### config.mk
export PLATFORM = ihp-sg13g2
export DESIGN_NAME = des_key_sched
export DESIGN_NICKNAME = d
export VERILOG_FILES = /design/src/rtl/des_key_sched.sv
export SDC_FILE = /design/constraint.sdc
export NUM_CORES = 1
export LEC_CHECK = 0
export BUFFER_PORTS_ARGS = -buffer_cell sg13g2_buf_2
export CAP_MARGIN = 20
export CORE_UTILIZATION = 45
export DETAILED_ROUTE_END_ITERATION = 6
export HOLD_SLACK_MARGIN = 0.12
export PLACE_DENSITY = 0.78
export SYNTH_ARGS = -nofsm -noshare
export SYNTH_HDL_FRONTEND = slang
export SYNTH_SLANG_ARGS = --single-unit
### constraint.sdc
create_clock -name clk -period 2.15 [get_ports clk]
set_clock_uncertainty 0.15 [all_clocks]
set_input_delay 0.43 -clock clk [delete_from_list [all_inputs] [get_ports clk]]
set_output_delay 0.43 -clock clk [all_outputs]
set_load 0.02 [all_outputs]
### src/rtl/des_key_sched.sv
// DES key schedule: expands a 64-bit key into the sixteen 48-bit round subkeys,
// in encrypt (K1..K16) or decrypt (K16..K1) order, one subkey per valid/ready transfer.
module des_key_sched (
    input  logic        clk,
    input  logic        rst,
    input  logic        start,
    input  logic        decrypt,
    input  logic [63:0] key_in,
    input  logic        subkey_ready,
    output logic [47:0] subkey_out,
    output logic        subkey_valid,
    output logic [3:0]  round_idx,
    output logic        busy,
    output logic        done
);

    typedef enum logic [1:0] {StIdle, StEmit, StDone} state_e;

    // FIPS 46-3 bit numbers (1 = MSB) selected by PC-1 (C half then D half) and PC-2.
    localparam logic [5:0] Pc1 [56] = '{
        6'd57, 6'd49, 6'd41, 6'd33, 6'd25, 6'd17, 6'd9,  6'd1,  6'd58, 6'd50,
        6'd42, 6'd34, 6'd26, 6'd18, 6'd10, 6'd2,  6'd59, 6'd51, 6'd43, 6'd35,
        6'd27, 6'd19, 6'd11, 6'd3,  6'd60, 6'd52, 6'd44, 6'd36,
        6'd63, 6'd55, 6'd47, 6'd39, 6'd31, 6'd23, 6'd15, 6'd7,  6'd62, 6'd54,
        6'd46, 6'd38, 6'd30, 6'd22, 6'd14, 6'd6,  6'd61, 6'd53, 6'd45, 6'd37,
        6'd29, 6'd21, 6'd13, 6'd5,  6'd28, 6'd20, 6'd12, 6'd4
    };
    localparam logic [5:0] Pc2 [48] = '{
        6'd14, 6'd17, 6'd11, 6'd24, 6'd1,  6'd5,  6'd3,  6'd28, 6'd15, 6'd6,
        6'd21, 6'd10, 6'd23, 6'd19, 6'd12, 6'd4,  6'd26, 6'd8,  6'd16, 6'd7,
        6'd27, 6'd20, 6'd13, 6'd2,  6'd41, 6'd52, 6'd31, 6'd37, 6'd47, 6'd55,
        6'd30, 6'd40, 6'd51, 6'd45, 6'd33, 6'd48, 6'd44, 6'd49, 6'd39, 6'd56,
        6'd34, 6'd53, 6'd46, 6'd42, 6'd50, 6'd36, 6'd29, 6'd32
    };
    // Bit k set when shift SH[k+1] is 2 (schedule 1,1,2,2,2,2,2,2,1,2,2,2,2,2,2,1).
    localparam logic [15:0] ShTwo = 16'h7EFC;

    function automatic logic [27:0] rotl(input logic [27:0] x, input logic two);
        return two ? {x[25:0], x[27:26]} : {x[26:0], x[27]};
    endfunction

    function automatic logic [27:0] rotr(input logic [27:0] x, input logic two);
        return two ? {x[1:0], x[27:2]} : {x[0], x[27:1]};
    endfunction

    state_e      state_q, state_d;
    logic [27:0] c_q, c_d, d_q, d_d;
    logic [3:0]  cnt_q, cnt_d;
    logic        mode_q, mode_d;
    logic [27:0] pc1_c, pc1_d;
    logic [55:0] cd;

    // PC-1 applied to the incoming key.
    always_comb begin
        pc1_c = '0;
        pc1_d = '0;
        for (int i = 0; i < 28; i++) begin
            pc1_c[27-i] = key_in[6'(7'd64 - {1'b0, Pc1[i]})];
            pc1_d[27-i] = key_in[6'(7'd64 - {1'b0, Pc1[28+i]})];
        end
    end

    // PC-2 applied to the live C,D registers; this is the subkey seen by the consumer.
    always_comb begin
        cd         = {c_q, d_q};
        subkey_out = '0;
        for (int i = 0; i < 48; i++) begin
            subkey_out[47-i] = cd[6'(6'd56 - Pc2[i])];
        end
    end

    // Next-state: load on start, advance the rotation on each accepted subkey.
    always_comb begin
        state_d = state_q;
        c_d     = c_q;
        d_d     = d_q;
        cnt_d   = cnt_q;
        mode_d  = mode_q;
        unique case (state_q)
            StIdle: begin
                if (start) begin
                    // Encrypt starts at K1 (one rotation); decrypt starts at K16 (net 28 = none).
                    c_d     = decrypt ? pc1_c : rotl(pc1_c, 1'b0);
                    d_d     = decrypt ? pc1_d : rotl(pc1_d, 1'b0);
                    cnt_d   = 4'd0;
                    mode_d  = decrypt;
                    state_d = StEmit;
                end
            end
            StEmit: begin
                if (subkey_ready) begin
                    if (cnt_q == 4'd15) begin
                        state_d = StDone;
                    end else begin
                        cnt_d = cnt_q + 4'd1;
                        if (mode_q) begin
                            // SH[16-cnt] lives at bit 15-cnt.
                            c_d = rotr(c_q, ShTwo[~cnt_q]);
                            d_d = rotr(d_q, ShTwo[~cnt_q]);
                        end else begin
                            // SH[cnt+2] lives at bit cnt+1.
                            c_d = rotl(c_q, ShTwo[cnt_q + 4'd1]);
                            d_d = rotl(d_q, ShTwo[cnt_q + 4'd1]);
                        end
                    end
                end
            end
            StDone: state_d = StIdle;
            default: state_d = StIdle;
        endcase
    end

    // State and datapath registers.
    always_ff @(posedge clk or posedge rst) begin
        if (rst) begin
            state_q <= StIdle;
            c_q     <= '0;
            d_q     <= '0;
            cnt_q   <= '0;
            mode_q  <= 1'b0;
        end else begin
            state_q <= state_d;
            c_q     <= c_d;
            d_q     <= d_d;
            cnt_q   <= cnt_d;
            mode_q  <= mode_d;
        end
    end

    assign subkey_valid = (state_q == StEmit);
    assign busy         = (state_q != StIdle);
    assign done         = (state_q == StDone);
    assign round_idx    = cnt_q;

endmodule

### ihp-sg13g2_excerpts/config.mk
# Some lines of ihp-sg13g2/config.mk
# A value set with ?= is a default, which the design's own settings replace.
export DONT_USE_CELLS += \
sg13g2_lgcp_1 \
sg13g2_sighold \
sg13g2_slgcp_1 \
sg13g2_dfrbp_2
export IO_PLACER_V ?= Metal2
export IO_PLACER_H ?= Metal3
export CORE_MARGIN ?= 17.5
export PLACE_DENSITY ?= 0.65
export MIN_ROUTING_LAYER    ?= Metal2
export MAX_ROUTING_LAYER    ?= Metal5
### ihp-sg13g2_excerpts/tech.lef
# Some lines of ihp-sg13g2/lef/sg13g2_tech.lef
LAYER Metal1
  TYPE ROUTING ;
  DIRECTION HORIZONTAL ;
  PITCH 0.42 ;
  WIDTH 0.16 ;
END Metal1
LAYER Metal2
  TYPE ROUTING ;
  DIRECTION VERTICAL ;
  PITCH 0.48 ;
  WIDTH 0.20 ;
END Metal2
LAYER Metal3
  TYPE ROUTING ;
  DIRECTION HORIZONTAL ;
  PITCH 0.42 ;
  WIDTH 0.20 ;
END Metal3
LAYER Metal4
  TYPE ROUTING ;
  DIRECTION VERTICAL ;
  PITCH 0.48 ;
  WIDTH 0.20 ;
END Metal4
LAYER Metal5
  TYPE ROUTING ;
  DIRECTION HORIZONTAL ;
  PITCH 0.42 ;
  WIDTH 0.20 ;
END Metal5
# Some lines of ihp-sg13g2/lef/sg13g2_stdcell.lef
SITE CoreSite
  CLASS CORE ;
  SIZE 0.48 BY 3.78 ;
END CoreSite
### ihp-sg13g2_excerpts/setRC.tcl
# Some lines of ihp-sg13g2/setRC.tcl
# kohm/um and pF/um, for estimates until the routed wires are extracted.
set_layer_rc -layer Metal2 -resistance 2.53519E-03 -capacitance 1.69121E-04
set_layer_rc -layer Metal3 -resistance 1.54329E-03 -capacitance 1.82832E-04
set_layer_rc -layer Metal4 -resistance 6.31424E-04 -capacitance 1.66454E-04
set_layer_rc -layer Metal5 -resistance 6.84051E-04 -capacitance 8.57431E-05
set_wire_rc -signal -resistance 2.07259E-03 -capacitance 1.73072E-04
set_wire_rc -clock -resistance 2.48603E-03 -capacitance 1.44812E-04
### ihp-sg13g2_excerpts/cells.lib
/* An excerpt, not the whole library; the values are those that the flow read. Cells: for some kinds
   of gate, the type with the most instances after synthesis of the first run. Some cells of the
   worst setup path after synthesis of the first run are included. Some of that path's arcs have
   their delay table, in full. Of an arc's conditions, only those that set its delay on the path are
   kept. Everything else is left out. */
/* ihp-sg13g2/lib/sg13g2_stdcell_typ_1p20V_25C.lib */
library (sg13g2_stdcell_typ_1p20V_25C) {
  delay_model : table_lookup;
  capacitive_load_unit (1,pf);
  leakage_power_unit : "1pW";
  time_unit : "1ns";
  voltage_unit : "1V";
  input_threshold_pct_fall : 50;
  input_threshold_pct_rise : 50;
  nom_temperature : 25;
  nom_voltage : 1.2;
  output_threshold_pct_fall : 50;
  output_threshold_pct_rise : 50;
  slew_lower_threshold_pct_fall : 20;
  slew_lower_threshold_pct_rise : 20;
  slew_upper_threshold_pct_fall : 80;
  slew_upper_threshold_pct_rise : 80;
  operating_conditions (sg13g2_stdcell_typ_1p20V_25C) {
    process : 1;
    temperature : 25;
    voltage : 1.2;
  }
  lu_table_template (TIMING_DELAY_7x7ds1) {
    variable_1 : input_net_transition;
    variable_2 : total_output_net_capacitance;
  }
  cell (sg13g2_a21oi_1) {
    area : 9.072;
    cell_leakage_power : 114.477;
    pin (Y) {
      direction : "output";
      function : "!((A1*A2)+B1)";
    }
    pin (A1) {
      direction : "input";
      capacitance : 0.00301392;
      rise_capacitance : 0.00298592;
      fall_capacitance : 0.00304192;
    }
    pin (A2) {
      direction : "input";
      capacitance : 0.00304949;
      rise_capacitance : 0.00309582;
      fall_capacitance : 0.00300316;
    }
    pin (B1) {
      direction : "input";
      capacitance : 0.00287829;
      rise_capacitance : 0.0029488;
      fall_capacitance : 0.00280779;
    }
  }
  cell (sg13g2_a221oi_1) {
    area : 14.5152;
    pin (Y) {
      direction : "output";
      function : "!((A1*A2)+(B1*B2)+C1)";
      timing () {
        related_pin : "B1";
        timing_sense : negative_unate;
        timing_type : combinational;
        when : "(A1 * !A2 * B2 * !C1)";
        cell_rise (TIMING_DELAY_7x7ds1) {
          index_1 ("0.0186, 0.0966, 0.174, 0.3294, 0.6408, 1.263, 2.5074");
          index_2 ("0.001, 0.0234, 0.039, 0.0648, 0.108, 0.18, 0.3");
          values ( \
            "0.0954356, 0.296232, 0.433787, 0.660945, 1.04095, 1.67418, 2.72955", \
            "0.122105, 0.32595, 0.464102, 0.691878, 1.0722, 1.70558, 2.76193", \
            "0.141586, 0.351917, 0.490416, 0.718543, 1.0994, 1.73289, 2.78956", \
            "0.169938, 0.40228, 0.54362, 0.772564, 1.15366, 1.78748, 2.84372", \
            "0.207464, 0.48954, 0.64349, 0.881386, 1.26593, 1.90095, 2.95675", \
            "0.254606, 0.618826, 0.801697, 1.06937, 1.4767, 2.12261, 3.17955", \
            "0.323366, 0.80188, 1.03714, 1.36095, 1.83484, 2.5348, 3.6255" \
          );
        }
      }
    }
    pin (A1) {
      direction : "input";
      capacitance : 0.00296655;
      rise_capacitance : 0.00294125;
      fall_capacitance : 0.00299185;
    }
    pin (A2) {
      direction : "input";
      capacitance : 0.00300247;
      rise_capacitance : 0.00305076;
      fall_capacitance : 0.00295419;
    }
    pin (B1) {
      direction : "input";
      capacitance : 0.00292453;
      rise_capacitance : 0.00291621;
      fall_capacitance : 0.00293285;
    }
    pin (B2) {
      direction : "input";
      capacitance : 0.00302059;
      rise_capacitance : 0.00308525;
      fall_capacitance : 0.00295594;
    }
    pin (C1) {
      direction : "input";
      capacitance : 0.0028559;
      rise_capacitance : 0.00293337;
      fall_capacitance : 0.00277843;
    }
  }
  cell (sg13g2_buf_1) {
    area : 7.2576;
    cell_leakage_power : 110.317;
    pin (X) {
      direction : "output";
      function : "A";
    }
    pin (A) {
      direction : "input";
      capacitance : 0.00226339;
      rise_capacitance : 0.00229273;
      fall_capacitance : 0.00223405;
    }
  }
  cell (sg13g2_buf_8) {
    area : 23.5872;
    pin (X) {
      direction : "output";
      function : "A";
      timing () {
        related_pin : "A";
        timing_sense : positive_unate;
        timing_type : combinational;
        cell_rise (TIMING_DELAY_7x7ds1) {
          index_1 ("0.0186, 0.0966, 0.174, 0.3294, 0.6408, 1.263, 2.5074");
          index_2 ("0.001, 0.1872, 0.312, 0.5184, 0.864, 1.44, 2.4");
          values ( \
            "0.0558704, 0.128711, 0.172578, 0.244419, 0.365035, 0.565099, 0.898737", \
            "0.0936785, 0.167695, 0.211413, 0.283443, 0.403843, 0.604508, 0.938082", \
            "0.118276, 0.194256, 0.23788, 0.309986, 0.430223, 0.630608, 0.964049", \
            "0.153844, 0.234287, 0.277558, 0.348997, 0.468887, 0.668695, 1.00243", \
            "0.202884, 0.292883, 0.335451, 0.406911, 0.526009, 0.725633, 1.05896", \
            "0.269509, 0.377137, 0.419155, 0.489546, 0.608051, 0.806617, 1.13888", \
            "0.359444, 0.487487, 0.536873, 0.606497, 0.725066, 0.923544, 1.25452" \
          );
        }
      }
    }
    pin (A) {
      direction : "input";
      capacitance : 0.00856578;
      rise_capacitance : 0.00870885;
      fall_capacitance : 0.00842272;
    }
  }
  cell (sg13g2_o21ai_1) {
    area : 9.072;
    cell_leakage_power : 126.64;
    pin (Y) {
      direction : "output";
      function : "!((A1+A2)*B1)";
    }
    pin (A1) {
      direction : "input";
      capacitance : 0.00337155;
      rise_capacitance : 0.00346418;
      fall_capacitance : 0.00327892;
    }
    pin (A2) {
      direction : "input";
      capacitance : 0.0033406;
      rise_capacitance : 0.00352754;
      fall_capacitance : 0.00315366;
    }
    pin (B1) {
      direction : "input";
      capacitance : 0.00320963;
      rise_capacitance : 0.00329962;
      fall_capacitance : 0.00311964;
    }
  }
}
# Use of the excerpt's cells after synthesis of the first run
# cell_type count total_area_um2
set synth_cells_by_type {}
lappend synth_cells_by_type {o21ai_1 108 979.8}
lappend synth_cells_by_type {buf_1 79 573.4}
lappend synth_cells_by_type {a21oi_1 78 707.6}
lappend synth_cells_by_type {a221oi_1 58 841.9}
lappend synth_cells_by_type {buf_8 11 259.5}
lappend synth_cells_by_type {{types not in the excerpt (22)} 319 6067.3}
lappend synth_cells_by_type {{all cells} 653 9429.4}

# Slew, load and delay along the worst setup path after synthesis of the first run
# OpenSTA, ideal clock, no wires.
dict set report synth_path_start {
  path_kind {register -> register}
  launch_clk_at_ns 0.0000
}
# cell_type arc edges input_slew_ns fanout output_load_pF cell_delay_ns out_arrival_ns
set synth_path_arcs {}
lappend synth_path_arcs {dfrbpq_1 {CLK to Q} {rise to fall} 0.0000 2 0.0284 0.2112 0.2112}
lappend synth_path_arcs {buf_8 {A to X} {fall to fall} 0.0936 10 0.0315 0.1097 0.3210}
lappend synth_path_arcs {nor2_2 {B to Y} {fall to rise} 0.0297 3 0.0137 0.0738 0.3948}
lappend synth_path_arcs {mux2_1 {S to X} {rise to fall} 0.0824 1 0.0084 0.1878 0.5826}
lappend synth_path_arcs {buf_8 {A to X} {fall to fall} 0.0507 9 0.0433 0.0933 0.6759}
lappend synth_path_arcs {nor2_2 {B to Y} {fall to rise} 0.0326 6 0.0353 0.1403 0.8162}
lappend synth_path_arcs {buf_8 {A to X} {rise to rise} 0.1623 10 0.0305 0.1266 0.9428}
lappend synth_path_arcs {a221oi_1 {A2 to Y} {rise to fall} 0.0351 1 0.0029 0.0710 1.0137}
lappend synth_path_arcs {a221oi_1 {B1 to Y} {fall to rise} 0.0746 1 0.0014 0.1183 1.1320}
dict set report synth_capture {
  t_arrival_ns 1.1320
  t_required_ns 1.8619
  setup_slack_ns 0.7298
}

==> flow_metrics.py, run 1 <==
metrics = {
    "sta": {
        "fmax_ghz": 0.560,
        "min_period_ps": 1790,
        "fin_crit_sh_pct": 83.1,
        "fin_ws_ps": 363,
        "tns_ps": 0,
        "rsz0062_at_grt": "false",
        "worst_slew_pin_slew_ps": 553,
        "timing.max_slew.rel_slack_pct": 77.9,
        "drv_fanout": 1,
        "finalMaxSlewViolations": 0,
        "hold_viol_final": 0,
        "setup-violations-final": 0,
    },
    "cts": {
        "cts_tree": "built",
        "cts-resized-gates": 0,
        "clk_pin_slew_worst_paths_ps": 30,
        "cts_buffer_depth": 2,
        "clk_latency_ps": 290,
        "cts_sinks": 63,
        "cts_root_buf": "buf_8",
        "htree_num_levels": 4,
        "cts_hold_repair.buffers": 0,
        "cts_setup_buffers": 0,
        "cts_buffers": 17,
    },
    "critical_path": {
        "rr_worst_depth": 7,
        "crit_type": "reg2reg",
        "cp-end-kind": "register",
        "r2r_slack_ps": 360,
        "crit_required_ps": 2170,
        "critPathCapture": "d_q[22]",
        "r2r_end": "d_q[22]",
        "worst_ep_arrival_time_ps": 1810,
        "start_kind": "register",
        "cp-startpoint": "round_idx[1]",
        "reg2reg_from": "round_idx[1]",
        "worstPathMaxFanout": 8,
    },
    "global_routing": {
        "grt_max_degree": 17,
        "grt_pass1_wl_mm": 35.6,
        "antenna_found_initial": 0,
        "grt_usage_pct": 9.51,
        "grt_pass1_vias": 5351,
        "grt_overflow_total": 0,
    },
    "pwr": {
        "powerDensity_nw_per_um2": 714,
        "peakVddDrop_v": 0.00626,
        "p_sw_w": 0.00289,
        "swShare_pct": 36.8,
        "comb_power_share_pct": 44.2,
        "power_w": 0.00784,
        "pwr-share-seq_pct": 36.2,
        "pwr-share-clk_pct": 19.6,
        "cellLeakagePower_nw": 649,
        "p_int_w": 0.00496,
    },
    "outcome": {
        "status": "finished, violations left",
        "violations": "fanout limit",
    },
    "detailed_routing": {
        "drc": 0,
        "postRouteAntennaNets": 0,
        "topRoutingLayerUsed": "Metal5",
        "viasPerCell": 7.06,
        "route.metal3.wl_mm": 9.36,
        "wl_mm": 22.7,
        "drt_iter0_markers": 514,
        "wl_metal4_mm": 1.52,
        "metal2Wirelength_mm": 11.8,
        "wl_per_cell_um": 29.0,
        "dr.pass1.iters": 5,
        "vias": 5520,
    },
    "yosys": {
        "synth_cells": 653,
        "seq_area_frac_synth_pct": 32.7,
        "synth_cell_type_count": 27,
        "syn_avg_cell_area_um2": 14.4,
        "yosysWarnings": 1,
        "ys_ff_latch": 63,
        "synth_area_um2": 9430,
        "synth_nets": 722,
    },
    "place": {
        "place_ws_ps": 286,
        "dp_hpwl_mm": 18.1,
        "gp_congestion": 0.532,
        "io_buffer_count": 115,
    },
    "flow_run": {
        "maxCapViolations": 0,
    },
    "cells_and_area": {
        "nFillCells": 1138,
        "nets": 852,
        "synthToLayoutAreaGrowth_pct": 16.5,
        "n_antenna_cell": 0,
        "fin_util_pct": 54.3,
        "drive_above_1_share_pct": 19.1,
    },
    "floorplanning": {
        "die_area_um2": 32300,
        "n_tap_cell": 0,
        "die_h_um": 180,
        "die_w_um": 180,
        "core_um2": 20200,
        "io_pins": 124,
        "rows": 37,
        "start_util_pct": 46.7,
    },
    "hold_path": {
        "hold_class": "in2reg",
    },
}
==> layout by cell type (no fill, tap or decap), drive strengths merged, types with 24 or more instances in the layout <==
| cell | count |
|---|---|
| a21oi | 78 |
| a221oi | 58 |
| buf | 243 |
| dfrbpq | 63 |
| inv | 32 |
| mux2 | 32 |
| nand2b | 37 |
| nand3 | 31 |
| nor2 | 24 |
| o21ai | 108 |
==> critical path: stages, from the launching register on <==
cell and delay [ps]:
dfrbpq_1 260, nand2_2 90, o21ai_1 320, buf_1 280, buf_1 200, mux4_1 260, nor2_1 70, nor2_1 40
==> area by class of cell <==
cell class | count | area (µm²) | share of cell area (%)
multi-input combinational | 444 | 5050 | 46.0
clock buffer | 17 | 749 | 6.82
clock inverter | 1 | 5.44 | 0.0496
sequential | 63 | 3090 | 28.1
timing repair buffer | 226 | 1920 | 17.5
inverter | 31 | 169 | 1.54
==> cells in the mapped netlist <==
library cell    n  share of area (%)
buf_2          19                1.8
a221oi_1       58                8.9
o21ai_1       108                 10
or2_1           2               0.19
inv_1          31                1.8
nor3_1         21                2.0
a21oi_1        78                7.5
nor2_1         22                1.7
buf_16          1               0.48
or4_1           1               0.15
nand2_2         1               0.12
a22oi_1         2               0.23
nor2_2          2               0.23
and3_1          5               0.67
buf_4           5               0.77
nand4_1         1               0.12
and2_1          1              0.096
a21o_1          4               0.54
dfrbpq_1       63                 33
mux4_1         15                6.1
buf_8          11                2.8
nand2b_1       37                3.6
nand3_1        31                3.0
and4_1          2               0.31
mux2_1         32                6.2
buf_1          79                6.1
nand2_1        21                1.6
==> power groups by stage <==
stage | clock network (W) | registers (W) | logic, W
floorplan | 0 | 0.00266 | 0.00290
global placement | 0 | 0.00282 | 0.00332
detailed placement | 0 | 0.00284 | 0.00342
CTS | 0.00155 | 0.00284 | 0.00345
global route | 0.00160 | 0.00292 | 0.00378
finish | 0.00154 | 0.00284 | 0.00346
==> metrics by stage <==
stage          cells  hold slack, ps  cell area, µm²
5_1_grt          782             171           11000
4_1_cts          782             152           11000
3_5_place_dp     764             191           10200
6_report         782             170           11000
3_3_place_gp     764             183           10200
2_1_floorplan    653             150            9430
==> layer usage <==
layer   GRT usage, %  up-vias
Metal4         0.475        9
Metal2          25.1     2547
Metal5             0        -
Metal3          13.7      276
Metal1             -     2688
==> logic make-up (layout without fill, tap and decap cells) <==
family / Yosys count / after routing / share of synthesized area [%]
AOI/OAI and AO/OA: 250 / 250 / 27.6
muxes: 47 / 47 / 12.2
and+or+nand+nor: 147 / 147 / 13.8
buffers and inverters: 146 / 275 / 13.7
DFF: 63 / 63 / 32.7
==> state kept, by name (all words and copies together), names as in the netlist <==
| register | cells |
|---|---|
| c_q | 28 |
| d_q | 28 |
| round_idx | 4 |
| state_q | 2 |
| mode_q | 1 |
==> how the worst min path moves through the flow <==
stage	from	slack (ps)	endpoint	depth (start not counted)
floorplan	c_q[2]	150	c_q[2]	2
global placement	c_q[3]	180	c_q[3]	2
detailed placement	c_q[19]	190	c_q[19]	2
CTS	subkey_ready	150	state_q[0]	2
global route	subkey_ready	170	state_q[0]	2
finish	subkey_ready	170	state_q[0]	2
No activity file was read; power rests on OpenSTA's default activity.
==> run 2, diff against run 1 <==
Clock period 2.15 ns to 1.8 ns, I/O delays scaled along.
==> run 2 against run 1 <==
  * The flow still finishes with violations (fanout limit)
  * Final cell count is 0.77% higher
  * Flip-flop and latch count stayed put
  * Combinational power is 23% higher
  * Total power is 21% higher
  * Clock power is 19% higher
  * Sequential share of layout area is 0.30 points lower
  * Critical path depth is 2 higher
  * Global-route usage is 0.24 points higher
  * Non-clock buffer count is 6 higher
  * Wire length is 2.5% higher
  * Die area stayed put
  * Final area is 1.1% higher
  * Largest cell class unchanged
==> flow_metrics.py, run 2 (synthesis results as in run 1) <==
metrics = {
    "cells_and_area": {
        "synthToLayoutAreaGrowth_pct": 17.7,
        "n_antenna_cell": 0,
        "final_common_cell": "buf_2",
        "fin_area_um2": 11100,
        "nets": 858,
        "nFillCells": 1118,
        "finalNonFillerCells": 788,
        "layout_common_cells": "buf_2, o21ai_1, buf_1",
        "drive_above_1_share_pct": 20.7,
    },
    "detailed_routing": {
        "vias": 5527,
        "postRouteAntennaNets": 0,
        "wl_per_cell_um": 29.5,
        "drt_iter0_markers": 416,
        "viasPerCell": 7.01,
        "dr.pass1.iters": 5,
        "drc": 0,
        "wl_mm": 23.3,
    },
    "critical_path": {
        "worst_ep_arrival_time_ps": 1700,
        "start_kind": "input port",
        "worstPathMaxFanout": 8,
        "cp-end-kind": "register",
        "crit_required_ps": 1810,
        "crit_type": "in2reg",
    },
    "global_routing": {
        "metal4_usage_pct": 0.475,
        "busiest_layer": "Metal2",
        "grt_overflow_total": 0,
        "grt_usage_pct": 9.75,
        "antenna_found_initial": 0,
        "grt_max_degree": 17,
        "grt_pass1_vias": 5374,
        "grtUsagemetal3_pct": 14.3,
        "metal2_usage_pct": 25.5,
        "grt_pass1_wl_mm": 36.4,
    },
    "floorplanning": {
        "die_area_um2": 32300,
        "core_um2": 20200,
        "start_util_pct": 46.7,
        "die_w_um": 180,
        "n_tap_cell": 0,
        "die_h_um": 180,
        "io_pins": 124,
        "rows": 37,
    },
    "sta": {
        "timing.max_slew.rel_slack_pct": 90.1,
        "finalMaxSlewViolations": 0,
        "fin_ws_ps": 108,
        "setup-violations-final": 0,
        "fmax_ghz": 0.591,
        "rsz0062_at_grt": "false",
        "drv_fanout": 1,
        "worst_slew_pin_slew_ps": 249,
        "hold_viol_final": 0,
        "fin_crit_sh_pct": 94.0,
        "tns_ps": 0,
        "hold-worst-slack_ps": 159,
        "min_period_ps": 1690,
    },
    "outcome": {
        "violations": "fanout limit",
        "status": "finished, violations left",
    },
    "pwr": {
        "powerDensity_nw_per_um2": 856,
        "peakVddDrop_v": 0.00940,
        "cellLeakagePower_nw": 648,
    },
    "flow_run": {
        "maxCapViolations": 0,
    },
    "place": {
        "io_buffer_count": 115,
        "place_ws_ps": 131,
        "dpl-instance-area_um2": 10300,
        "gp_congestion": 0.535,
        "dp_hpwl_mm": 18.3,
        "dp.cells": 768,
    },
    "cts": {
        "cts_root_buf": "buf_8",
        "cts_tree": "built",
        "cts_buffer_depth": 2,
        "htree_num_levels": 4,
        "cts_buffers": 17,
        "cts_sinks": 63,
        "clk_latency_ps": 290,
        "clk_pin_slew_worst_paths_ps": 30,
    },
    "hold_path": {
        "hold_class": "in2async",
    },
}
run 2: cell type report:
| type | count | area, µm² | area share, % |
|---|---|---|---|
| Clock buffer | 17 | 749 | 6.75 |
| Clock inverter | 1 | 5.44 | 0.0490 |
| Inverter | 31 | 171 | 1.54 |
| Multi-Input combinational cell | 444 | 5050 | 45.5 |
| Sequential cell | 63 | 3090 | 27.8 |
| Timing Repair Buffer | 232 | 2030 | 18.3 |
run 2: repair_timing:
action | 4_1_cts | 5_1_grt
hold endpoints to repair | 2 | 0
hold buffers | 1 | 0
setup buffers | 0 | 1
resized for setup | 0 | 7
endpoints found under the setup margin | 0 | 8
run 2: power breakdown:
part / switching [W] / internal [W] / total (W)
Combinational: 0.00238 / 0.00187 / 0.00425
Clock: 0.000500 / 0.00133 / 0.00183
Sequential: 0.000629 / 0.00279 / 0.00342
run 2: metal layers:
layer	routed length [µm]	up-vias
Metal1	-	2693
Metal4	1450	0
Metal3	9640	247
Metal5	0	-
Metal2	12200	2587
run 2: worst paths after layout:
kind / startpoint / end / slack, ps / depth (start not counted)
hold reg to reg: c_q[19] / c_q[19] / 210 / 2
setup / recovery: subkey_ready / d_q[5] / 110 / 9
min in group clk: c_q[19] / c_q[19] / 210 / 2
max in group asynchronous: rst / d_q[1] / 840 / 4
setup reg to reg: round_idx[3] / d_q[10] / 110 / 8
hold / removal: rst / d_q[21] / 160 / 2
run 2: per-stage QoR:
stage,power [W],util [%]
final,0.00950,54.9
after global routing,0.0100,54.9
after CTS,0.00944,54.8
after detailed placement,0.00756,51.0
after global placement,0.00739,51.0
after floorplan,0.00664,-
run 2: critical path, cell delays in order:
cell and delay (ps):
dlygate4sd3_1 350, buf_2 100, nand2_1 70, a221oi_1 220, buf_4 190, buf_1 180
nand3_1 130, o21ai_1 60, a21oi_1 50
==> run 3, diff against run 2 <==
Settings changed: CTS_BUF_LIST from default to sg13g2_buf_4.
Clock period 1.8 ns to 2.12 ns, I/O delays scaled along.
==> run 3 against run 2 <==
  * Die area did not move
  * Final area fell by 5.4%
  * Critical path type is now reg2reg
  * The flow still finishes with violations (fanout limit)
  * Sequential share of layout area rose by 1.6 points
  * Register-to-register slack improved by 160 ps
  * Non-clock buffer count fell by 3
  * Largest cell class unchanged
==> flow_metrics.py, run 3 (synthesis results as in run 1) <==
metrics = {
    "pwr": {
        "pwr-share-clk_pct": 8.2,
        "comb_power_share_pct": 50.3,
        "pwr-share-seq_pct": 41.5,
        "swShare_pct": 40.0,
        "cellLeakagePower_nw": 657,
        "power_w": 0.00697,
        "powerDensity_nw_per_um2": 664,
        "peakVddDrop_v": 0.00981,
        "p_int_w": 0.00419,
        "p_sw_w": 0.00279,
    },
    "floorplanning": {
        "n_tap_cell": 0,
        "die_h_um": 180,
        "die_area_um2": 32300,
        "start_util_pct": 46.7,
        "io_pins": 124,
        "core_um2": 20200,
        "die_w_um": 180,
        "rows": 37,
    },
    "cells_and_area": {
        "ff_latch_area_um2": 3090,
        "finalNonFillerCells": 785,
        "n_antenna_cell": 0,
        "synthToLayoutAreaGrowth_pct": 11.4,
        "fin_util_pct": 52.0,
        "nFillCells": 1222,
        "layout_common_cells": "buf_2, o21ai_1, buf_1",
        "final_common_cell": "buf_2",
        "fin_area_um2": 10500,
        "drive_above_1_share_pct": 18.7,
        "nets": 855,
        "multiInputGateArea_um2": 5050,
    },
    "detailed_routing": {
        "vias": 5498,
        "wl_mm": 22.7,
        "wl_per_cell_um": 29.0,
        "postRouteAntennaNets": 0,
        "viasPerCell": 7.00,
        "drt_iter0_markers": 454,
        "dr.pass1.iters": 4,
        "drc": 0,
    },
    "place": {
        "dpl-instance-area_um2": 10200,
        "io_buffer_count": 115,
        "dp.cells": 767,
        "dp_hpwl_mm": 18.3,
        "gp_congestion": 0.531,
    },
    "critical_path": {
        "r2r_slack_ps": 270,
        "crit_required_ps": 2120,
        "cp-startpoint": "round_idx[1]",
        "path_delay_family": "compound AO/OA/AOI/OAI gates",
        "crit_chain": "buf_1 > and4_1 > a221oi_1 > buf_8 > buf_2 > nand3_1 > o21ai_1 > a221oi_1",
        "cpMostUsedCell": "a221oi_1",
        "cp_slowest_cell": "a221oi_1",
        "start_kind": "register",
        "cp-end-kind": "register",
        "reg2reg_from": "round_idx[1]",
        "worstPathMaxFanout": 8,
        "worst_ep_arrival_time_ps": 1850,
        "cp_num_buf_inv": 3,
        "slowest_delay_ps": 500,
        "crit_type": "reg2reg",
    },
    "global_routing": {
        "grt_max_degree": 17,
        "grt_pass1_wl_mm": 35.2,
        "grt_overflow_total": 0,
        "grt_pass1_vias": 5277,
        "grt_usage_pct": 9.39,
        "antenna_found_initial": 0,
    },
    "cts": {
        "cts_sinks": 63,
        "cts-resized-gates": 0,
        "cts_buffers": 17,
        "clk_latency_ps": 280,
        "clk_pin_slew_worst_paths_ps": 40,
        "cts_root_buf": "buf_4",
        "cts_buffer_depth": 2,
        "cts_tree": "built",
        "htree_num_levels": 4,
        "cts_hold_repair.buffers": 0,
        "cts_setup_buffers": 0,
    },
    "sta": {
        "tns_ps": 0,
        "worst_slew_pin_slew_ps": 582,
        "finalMaxSlewViolations": 0,
        "timing.max_slew.rel_slack_pct": 76.8,
        "hold_viol_final": 0,
        "rsz0062_at_grt": "false",
        "drv_fanout": 1,
        "fin_crit_sh_pct": 87.4,
        "min_period_ps": 1850,
        "setup-violations-final": 0,
        "fmax_ghz": 0.540,
    },
    "hold_path": {
        "hold_class": "in2reg",
        "min-delay-start": "subkey_ready",
    },
    "flow_run": {
        "maxCapViolations": 0,
    },
    "outcome": {
        "status": "finished, violations left",
        "violations": "fanout limit",
    },
}
run 3: final timing paths:
kind                           endpoint  depth (start not counted)
max in group asynchronous       d_q[25]                          4
max                             d_q[21]                          8
min in group asynchronous       d_q[22]                          2
min reg2reg                round_idx[3]                          2
max reg2reg                     d_q[21]                          8
min                          state_q[0]                          2
run 3: final cells by class:
class	instances	area share, %
multi-input combinational	444	48.1
clock inverter	1	0.0518
sequential	63	29.4
timing repair buffer	229	18.5
clock buffer	17	2.35
inverter	31	1.61
run 3: power by group through the flow:
stage	logic [W]	registers [W]	clock network (W)
after floorplan	0.00294	0.00270	0
after global placement	0.00335	0.00286	0
after detailed placement	0.00347	0.00290	0
after CTS	0.00349	0.00288	0.000581
after global routing	0.00382	0.00296	0.000625
final	0.00351	0.00289	0.000573
run 3: per-stage QoR:
step	setup WS (ps)	hold slack [ps]
final	268	166
after global routing	97.4	138
after CTS	236	154
after detailed placement	183	193
after global placement	232	181
after floorplan	234	150
run 3: layer usage:
| layer | routed length [µm] | part of all wire, % | vias to the layer above | track usage, % |
|---|---|---|---|---|
| Metal1 | - | - | 2695 | - |
| Metal2 | 12000 | 53 | 2546 | 24.7 |
| Metal3 | 9420 | 41 | 246 | 13.8 |
| Metal4 | 1270 | 5.6 | 11 | 0.280 |
| Metal5 | 57 | 0.25 | - | 0 |
